File: src/rtl/pipe_stage.sv
// pipe_stage: elastic ready/valid pipeline stage with a two-entry skid buffer, flush and bubble masking.
// Optional performance counters are built when PIPE_STAGE_PERF_EN is defined.
module pipe_stage #(
    parameter int WIDTH          = 32,
    parameter bit ZERO_ON_BUBBLE = 1'b1,
    parameter int CNT_W          = 16
) (
    input  logic             clk,
    input  logic             rst,
    input  logic             flush,
    input  logic             in_valid,
    output logic             in_ready,
    input  logic [WIDTH-1:0] in_data,
    output logic             out_valid,
    input  logic             out_ready,
    output logic [WIDTH-1:0] out_data,
    output logic [1:0]       occupancy,
    output logic [CNT_W-1:0] stall_cnt,
    output logic [CNT_W-1:0] bubble_cnt
);
    localparam logic [1:0] EMPTY = 2'd0;
    localparam logic [1:0] ONE   = 2'd1;
    localparam logic [1:0] TWO   = 2'd2;

    logic             main_valid;
    logic             skid_valid;
    logic [WIDTH-1:0] main_data;
    logic [WIDTH-1:0] skid_data;
    logic             accept;
    logic             emit;
    logic             load_main_in;
    logic             load_main_skid;
    logic             load_skid;

    assign in_ready  = ~skid_valid;
    assign out_valid = main_valid;
    assign accept    = in_valid & in_ready;
    assign emit      = main_valid & out_ready;
    assign occupancy = skid_valid ? TWO : main_valid ? ONE : EMPTY;
    assign out_data  = (ZERO_ON_BUBBLE && !main_valid) ? '0 : main_data;

    // Decide where an incoming or skidded entry goes this cycle; skid only fills when main stays blocked.
    always_comb begin
        load_main_in   = accept & (~main_valid | emit);
        load_main_skid = skid_valid & emit;
        load_skid      = accept & main_valid & ~emit;
    end

    // Valid bits: reset beats flush, flush empties both entries, skid refills main on emit.
    always_ff @(posedge clk) begin
        if (rst) begin
            main_valid <= 1'b0;
            skid_valid <= 1'b0;
        end else if (flush) begin
            main_valid <= 1'b0;
            skid_valid <= 1'b0;
        end else begin
            main_valid <= load_main_in | (main_valid & ~emit) | skid_valid;
            skid_valid <= load_skid | (skid_valid & ~emit);
        end
    end

    // Payload registers; a flush discards whatever would have been captured that cycle.
    always_ff @(posedge clk) begin
        if (rst) begin
            main_data <= '0;
            skid_data <= '0;
        end else if (!flush) begin
            if (load_main_in) main_data <= in_data;
            else if (load_main_skid) main_data <= skid_data;
            if (load_skid) skid_data <= in_data;
        end
    end

`ifdef PIPE_STAGE_PERF_EN
    logic [CNT_W-1:0] stall_q;
    logic [CNT_W-1:0] bubble_q;

    // Saturating stall/bubble counters, cleared only by reset.
    always_ff @(posedge clk) begin
        if (rst) begin
            stall_q  <= '0;
            bubble_q <= '0;
        end else begin
            if (main_valid && !out_ready && !(&stall_q)) stall_q <= stall_q + CNT_W'(1);
            if (!main_valid && !(&bubble_q)) bubble_q <= bubble_q + CNT_W'(1);
        end
    end

    assign stall_cnt  = stall_q;
    assign bubble_cnt = bubble_q;
`else
    assign stall_cnt  = '0;
    assign bubble_cnt = '0;
`endif
endmodule

File: config.mk
export PLATFORM = asap7
export DESIGN_NAME = pipe_stage
export DESIGN_NICKNAME = d
export VERILOG_FILES = /design/src/rtl/pipe_stage.sv
export SDC_FILE = /design/constraint.sdc
export NUM_CORES = 1
export LEC_CHECK = 0
export BUFFER_PORTS_ARGS = -buffer_cell BUFx2_ASAP7_75t_R
export CAP_MARGIN = 40
export CELL_PAD_IN_SITES_DETAIL_PLACEMENT = 0
export CELL_PAD_IN_SITES_GLOBAL_PLACEMENT = 2
export CORE_UTILIZATION = 34
export CORNER = BC
export CTS_CLUSTER_DIAMETER = 10
export DETAILED_ROUTE_END_ITERATION = 8
export PLACE_DENSITY = 0.82
export RECOVER_POWER = 50
export SLEW_MARGIN = 10
export SYNTH_ARGS = -nofsm -noshare
export SYNTH_HDL_FRONTEND = slang
export SYNTH_SLANG_ARGS = --single-unit
File: constraint.sdc
# times in ps, capacitances in fF
create_clock -name clk -period 180 [get_ports clk]
set_input_delay 18 -clock clk [delete_from_list [all_inputs] [get_ports clk]]
set_output_delay 18 -clock clk [all_outputs]
set_load 2 [all_outputs]
==> results of run 1 <==
-- metrics by stage --
step | util (%) | TNS, ps | total power, µW | area, µm²
final | 42.80 | -15.58 | 1228 | 57.96
after global routing | 42.80 | -245.9 | 1260 | 57.96
after CTS | 41.87 | -5.558 | 1220 | 56.70
after detailed placement | 38.35 | 0 | 758.0 | 51.93
after global placement | 38.35 | 0 | 756.6 | 51.93
after floorplan | - | 0 | 742.8 | 48.13
-- registers in the layout (all words and copies together) (netlist names) --
register and count:
main_data 32, skid_data 32, skid_valid 1, out_valid 1
-- cell families (layout without fill, tap and decap cells) --
kind of cell,Yosys count,in the layout
and+or+nand+nor,105,105
AOI/OAI and AO/OA,101,101
DFF,66,66
buffers and inverters,66,149
other,1,32
-- metal layers --
layer | share of wire [%] | GRT usage [%] | vias to the layer above | routed length [µm]
M2 | 42 | 12.43 | 1662 | 375
M7 | 0 | 0 | - | 0
M5 | 5.8 | 2.998 | 0 | 52
M1 | - | - | 1310 | -
M6 | 0 | 0 | 0 | 0
M4 | 6.7 | 2.456 | 66 | 60
M3 | 46 | 11.08 | 152 | 413
-- worst min-delay path, cell delays in order --
cell and delay, ps:
BUFx2 10, BUFx2 13, OA211x2 21
-- placed cells by master (no fill, tap or decap), drive strengths merged --
master	netlist	layout
BUF	61	144
NAND2	67	67
DFFHQN	66	66
NOR2	34	34
OA211	34	34
OA21	33	33
OAI22	32	32
TIELO	1	32
INV	5	5
OR2	2	2
AND2	1	1
OR5	1	1
AOI211	1	1
AO21	1	1
-- power by group through the flow --
stage / logic [µW] / clock network, µW / registers, µW
2_1_floorplan: 141 / 0 / 602
3_3_place_gp: 154 / 0 / 603
3_5_place_dp: 155 / 0 / 603
4_1_cts: 173 / 464 / 583
5_1_grt: 196 / 481 / 584
6_report: 187 / 458 / 583
-- area by class of cell --
cell class                      count  area (µm²)
Timing Repair Buffer              128       11.02
Multi-Input combinational cell    206       21.58
Tap cell                           86       2.508
Sequential cell                    66       19.26
Tie cell                           32       1.400
Inverter                            5      0.2333
Fill cell                         697       77.46
Clock buffer                       16       1.954
-- repair_timing --
| action | CTS | global route |
|---|---|---|
| hold buffers | 36 | 0 |
| resized for setup | 4 | 18 |
| pin swaps | 1 | 3 |
| hold endpoints to repair | 65 | 0 |
| gates cloned | 0 | 2 |
| setup buffers | 1 | 1 |
| endpoints found under the setup margin | 32 | 77 |
-- worst max-delay path by stage --
stage          slack, ps                    endpoint                   from
5_1_grt               -7  skid_data[18]$_SDFFE_PP0P_   out_valid$_SDFF_PP0_
4_1_cts               -1                out_data[31]   out_valid$_SDFF_PP0_
3_3_place_gp           7  skid_data[18]$_SDFFE_PP0P_   out_valid$_SDFF_PP0_
6_report              -4  skid_data[18]$_SDFFE_PP0P_   out_valid$_SDFF_PP0_
3_5_place_dp           2  skid_data[18]$_SDFFE_PP0P_   out_valid$_SDFF_PP0_
2_1_floorplan          5  main_data[10]$_SDFFE_PP0P_  skid_valid$_SDFF_PP0_
==> run metrics, run 1 <==
Worst R2R End=skid_data[18]$_SDFFE_PP0P_; critical path peak fanout=30; Routed Wire Length=902 µm; Horiz. Die Dim=approximately 14 µm; DP Worst Slack=2.434 ps; drt drc=0; Lkg Pwr=approximately 0.035 µW; Num CTS Buffers=9; Synth Area per Inst=0.1380 µm²; f_max=5.449 GHz; Final Non-Filler Cells=539; violated checks=setup timing; CP startpoint kind=register; xor and xnor area share after synthesis=0%; Row Count=43; Syn Std Cell Area=between 40 and 50 µm²; worst-path cell chain=BUFx4f > OR5x2 > BUFx12f > NAND2x1 > OA211x2; largest net degree at the start of global routing=35; HPWL after DPL=639.5 µm; Max Cap Violations=0; vias per cell=5.918; Synth area leaders=DFFHQNx1 (41%), NAND2x1 (13%), OAI22x1 (10%); Final Critical Period=about 180 ps; RSZ-0062 raised after global routing=true; Synth Warn #=1; Die ar.=188.5 µm²; Initial Util=between 30% and 40%; Final ANT Viol Nets=0; clk sink count=between 60 and 70; root buf cell=BUFx4; Worst Path Buf+Inv=2; asr flop ratio synth=0%; Clock Tree Buf Depth=2; compound-cell area share of the yosys netlist=between 20% and 30%; Min-Delay Endpoint=skid_data[5]$_SDFFE_PP0P_; Worst-path clk slew=around 17 ps; Post-Syn Instances=339; Worst Hold Class=primary input to register; period utilization=102.0%; die height=approximately 14 µm; Tightest Pin Transition=around 45 ps; drt first pass iters=3; sequential-to-total area share from yosys stat=about two fifths; DR vias=between 3k and 4k; Simple-Gate Fraction of Synth Area=slightly below 20%; Final Hold Viols=0; largest family of logic cells by synthesized area=compound AO/OA/AOI/OAI gates; PwrDens=between 20000 and 25000 nW/µm²; slowest CP cell=DFFHQNx2; status=finished with violations; critical path arrival=approximately 220 ps; Psw=~300 µW; crit path kind=register to register; DP Cell Count=around 480; share of the synthesized area in the top cell type=41.15%; Sw Ratio=24.63%; CP Data Required Time=roughly 220 ps; hold slack=about 3.6 ps; drt wl/cell=around 1.7 µm; largest delay contributor family on the critical path=simple AND/OR/NAND/NOR gates; Cell variety after synth=18; reg2reg start=out_valid$_SDFF_PP0_; number of global-route vias before repair=~3.1k; worst hold path depth=3; adder-cell share of the synthesized area=0%; Flop pwr share=between 40% and 50%; # nets final=between 400 and 500; Primary FF master, synth=DFFHQNx1; PortBufs=between 70 and 80; CP endpoint kind=register; Final WS setup=-3.533 ps; top-count cell post-synth=NAND2x1; total core area=about 140 µm²; ANT cells=0; Logic pwr share=about 15%; CTS tree=built; Hold Path Origin=in_data[5]; max incr delay on CP=between 40 and 50 ps; Int Pwr=a little over 900 µW; I/O pin total=approximately 110; Final Max Tran Viols=0; first-pass GRT wire length=around 1400 µm; First DRT Iteration DRCs=38; H-tree levels=3; GRT Overall Usage=roughly 6%; Setup Viol. Count Final=10; r2r worst-path depth=5; WP depth=5; clock power share=around 37%; routability congestion estimate=approximately 0.5; Synth Register Bits=66; maximum VDD drop=5.507 mV; clock insertion delay at the later pin of the skew report=46 ps; reg2reg setup slack=-4 ps; layout cell share with drive strength beyond 1=between 40 and 50%; Synth area leader=DFFHQNx1; headroom to the max-slew limit=a little under nine tenths; P&R area growth vs syn=23.91%; Overflow after GRT=0; Synth top cells by count=NAND2x1 (67), DFFHQNx1 (66), BUFx2 (42); worst clock skew=between 2 and 3 ps
No activity file was read; power rests on OpenSTA's default activity.
==> run 2: changes to the inputs <==
- ABC_AREA: default -> 1
- CELL_PAD_IN_SITES_DETAIL_PLACEMENT: 0 -> default
- CELL_PAD_IN_SITES_GLOBAL_PLACEMENT: 2 -> default
- CORE_UTILIZATION: 34 -> 50
- PLACE_DENSITY: 0.82 -> 0.75
==> run metrics, run 2 <==
PortBufs=72; Synth area leader=DFFHQNx1; Cell variety after synth=20; Syn Std Cell Area=60.10 µm²; root buf cell=BUFx4; worst-path cell chain=BUFx10 > NOR2x1 > BUFx2; Final Critical Period=about 180 ps; Worst Hold Class=primary input to register; Final ANT Viol Nets=0; final cell utilization of the core=between 60% and 70%; clock insertion delay at the later pin of the skew report=~46 ps; routability congestion estimate=0.5355; headroom to the max-slew limit=about four fifths; CP Data Required Time=roughly 160 ps; period utilization=between 90% and 100%; First DRT Iteration DRCs=40; # nets final=roughly 710; drt wl/cell=~1.5 µm; first-pass GRT wire length=1899 µm; drt drc=0; CTS tree=built; CP endpoint kind=primary output; f_max=5.671 GHz; Max Cap Violations=0; Worst-path clk slew=about 15 ps; ANT cells=0; H-tree levels=3; number of global-route vias before repair=roughly 4.4k; Post-Syn Instances=about 540; PwrDens=18170 nW/µm²; largest net degree at the start of global routing=23; critical path arrival=between 150 and 200 ps; HPWL after DPL=approximately 810 µm; layout cell share with drive strength beyond 1=33.14%; Die ar.=between 150 and 200 µm²; status=complete, no violations; Synth area leaders=DFFHQNx1 (32%), OAI21x1 (25%), NOR2x1 (19%); Synth Register Bits=between 60 and 70; I/O pin total=roughly 110; Synth Area per Inst=0.1117 µm²; max incr delay on CP=approximately 47 ps; commonest non-fill, non-tap cell in the layout=BUFx2; Synth top cells by count=NOR2x1 (129), OAI21x1 (129), INVx1 (100); vias per cell=between 5 and 6; setup TNS=0 ps; total core area=between 100 and 150 µm²; Final Hold Viols=0; Num CTS Buffers=9; Setup Viol. Count Final=0; Final Non-Filler Cells=about 760; drt first pass iters=3; CP startpoint kind=register; Row Count=40; DP Cell Count=roughly 680; asr flop ratio synth=0%; sequential-to-total area share from yosys stat=between 30% and 40%; Routed Wire Length=1126 µm; slowest CP cell=DFFHQNx2; maximum VDD drop=between 7 and 8 mV; worst clock skew=around 2.5 ps; Overflow after GRT=0; Horiz. Die Dim=between 10 and 15 µm; Tightest Pin Transition=60.32 ps; Largest regs=main_data: 32 flops, skid_data: 32 flops; share of the synthesized area in the top cell type=between 30% and 40%; RSZ-0062 raised after global routing=true; GRT Overall Usage=8.617%; Synth Warn #=1; Primary FF master, synth=DFFHQNx1; P&R area growth vs syn=22.08%; most frequent cells in the layout=BUFx2 (142), NOR2x1 (129), OAI21x1 (129); reg2reg setup slack=roughly 5.2 ps; Final Max Tran Viols=0; Clock Tree Buf Depth=2; Lkg Pwr=around 0.042 µW; Initial Util=51.02%; hold slack=between 7 and 8 ps; clk sink count=66; die height=12.96 µm; crit path kind=register to primary output; DR vias=around 4.4k; critical path peak fanout=21
==> run 2: changes by cell type after synthesis, moves of 30 or more <==
cell,previous run,this run
INVx1,4,100
OA211x2,34,0
NOR2x1,34,129
OAI21x1,0,129
OAI22x1,32,0
NAND2x1,67,1
OA21x2,33,3
AND2x2,1,33
==> run 2: through the flow <==
stage	worst slack, ps	power [µW]	cell area (µm²)
after floorplan	4.011	824.9	61.51
after CTS	3.944	1337	73.26
after detailed placement	6.040	859.2	66.34
after global placement	11.55	857.0	66.34
final	3.664	1333	73.37
after global routing	-2.158	1368	73.37
==> run 2: per-layer routing <==
layer  global-route usage [%]  wire length, µm  vias to the layer above
M2                      18.28              414                     2253
M3                      17.55              551                      232
M5                      3.089               48                        0
M7                          0                0                        -
M6                          0                0                        0
M1                          -                -                     1830
M4                      3.230              112                       61
==> run 2: logic make-up after synthesis <==
family,Yosys count,share of synthesized area (%)
DFF,66,32.02
buffers and inverters,166,16.33
and+or+nand+nor,172,25.84
other,1,0.07278
AOI/OAI and AO/OA,133,25.74
==> run 2: final cells by class <==
class	count	area, µm²
fill	644	44.44
multi-input combinational	305	31.06
sequential	66	19.26
timing repair buffer	161	12.82
inverter	102	4.549
tap	80	2.333
clock buffer	16	1.954
tie	32	1.400
==> run 2: critical path: cells and delay by family, from the launching register on <==
kind	cells	cell delay, ps
flip-flops	1	47
buffers and inverters	2	40
AND/OR/NAND/NOR	1	14
==> run 2: final timing paths <==
| check | from | cells after the start | endpoint |
|---|---|---|---|
| max reg2reg | out_valid$_SDFF_PP0_ | 8 | skid_data[6]$_SDFFE_PP0P_ |
| min reg2reg | main_data[23]$_SDFFE_PP0P_ | 3 | main_data[23]$_SDFFE_PP0P_ |
| max | out_valid$_SDFF_PP0_ | 3 | out_data[19] |
| min | in_valid | 3 | out_valid$_SDFF_PP0_ |
==> run 2: power breakdown <==
group / leakage, µW / internal, µW / switching (µW)
logic: 0.0301 / 109 / 166
registers: 0.0108 / 582 / 15.8
clock network: 0.00159 / 265 / 195
total: 0.0425 / 956 / 377
==> run 2: what timing repair did <==
item | 4_1_cts | 5_1_grt
gates resized for setup | 4 | 3
setup endpoints to repair | 33 | 23
setup buffers | 1 | 0
hold buffers | 66 | 0
hold endpoints to repair | 36 | 0
pin swaps | 0 | 0
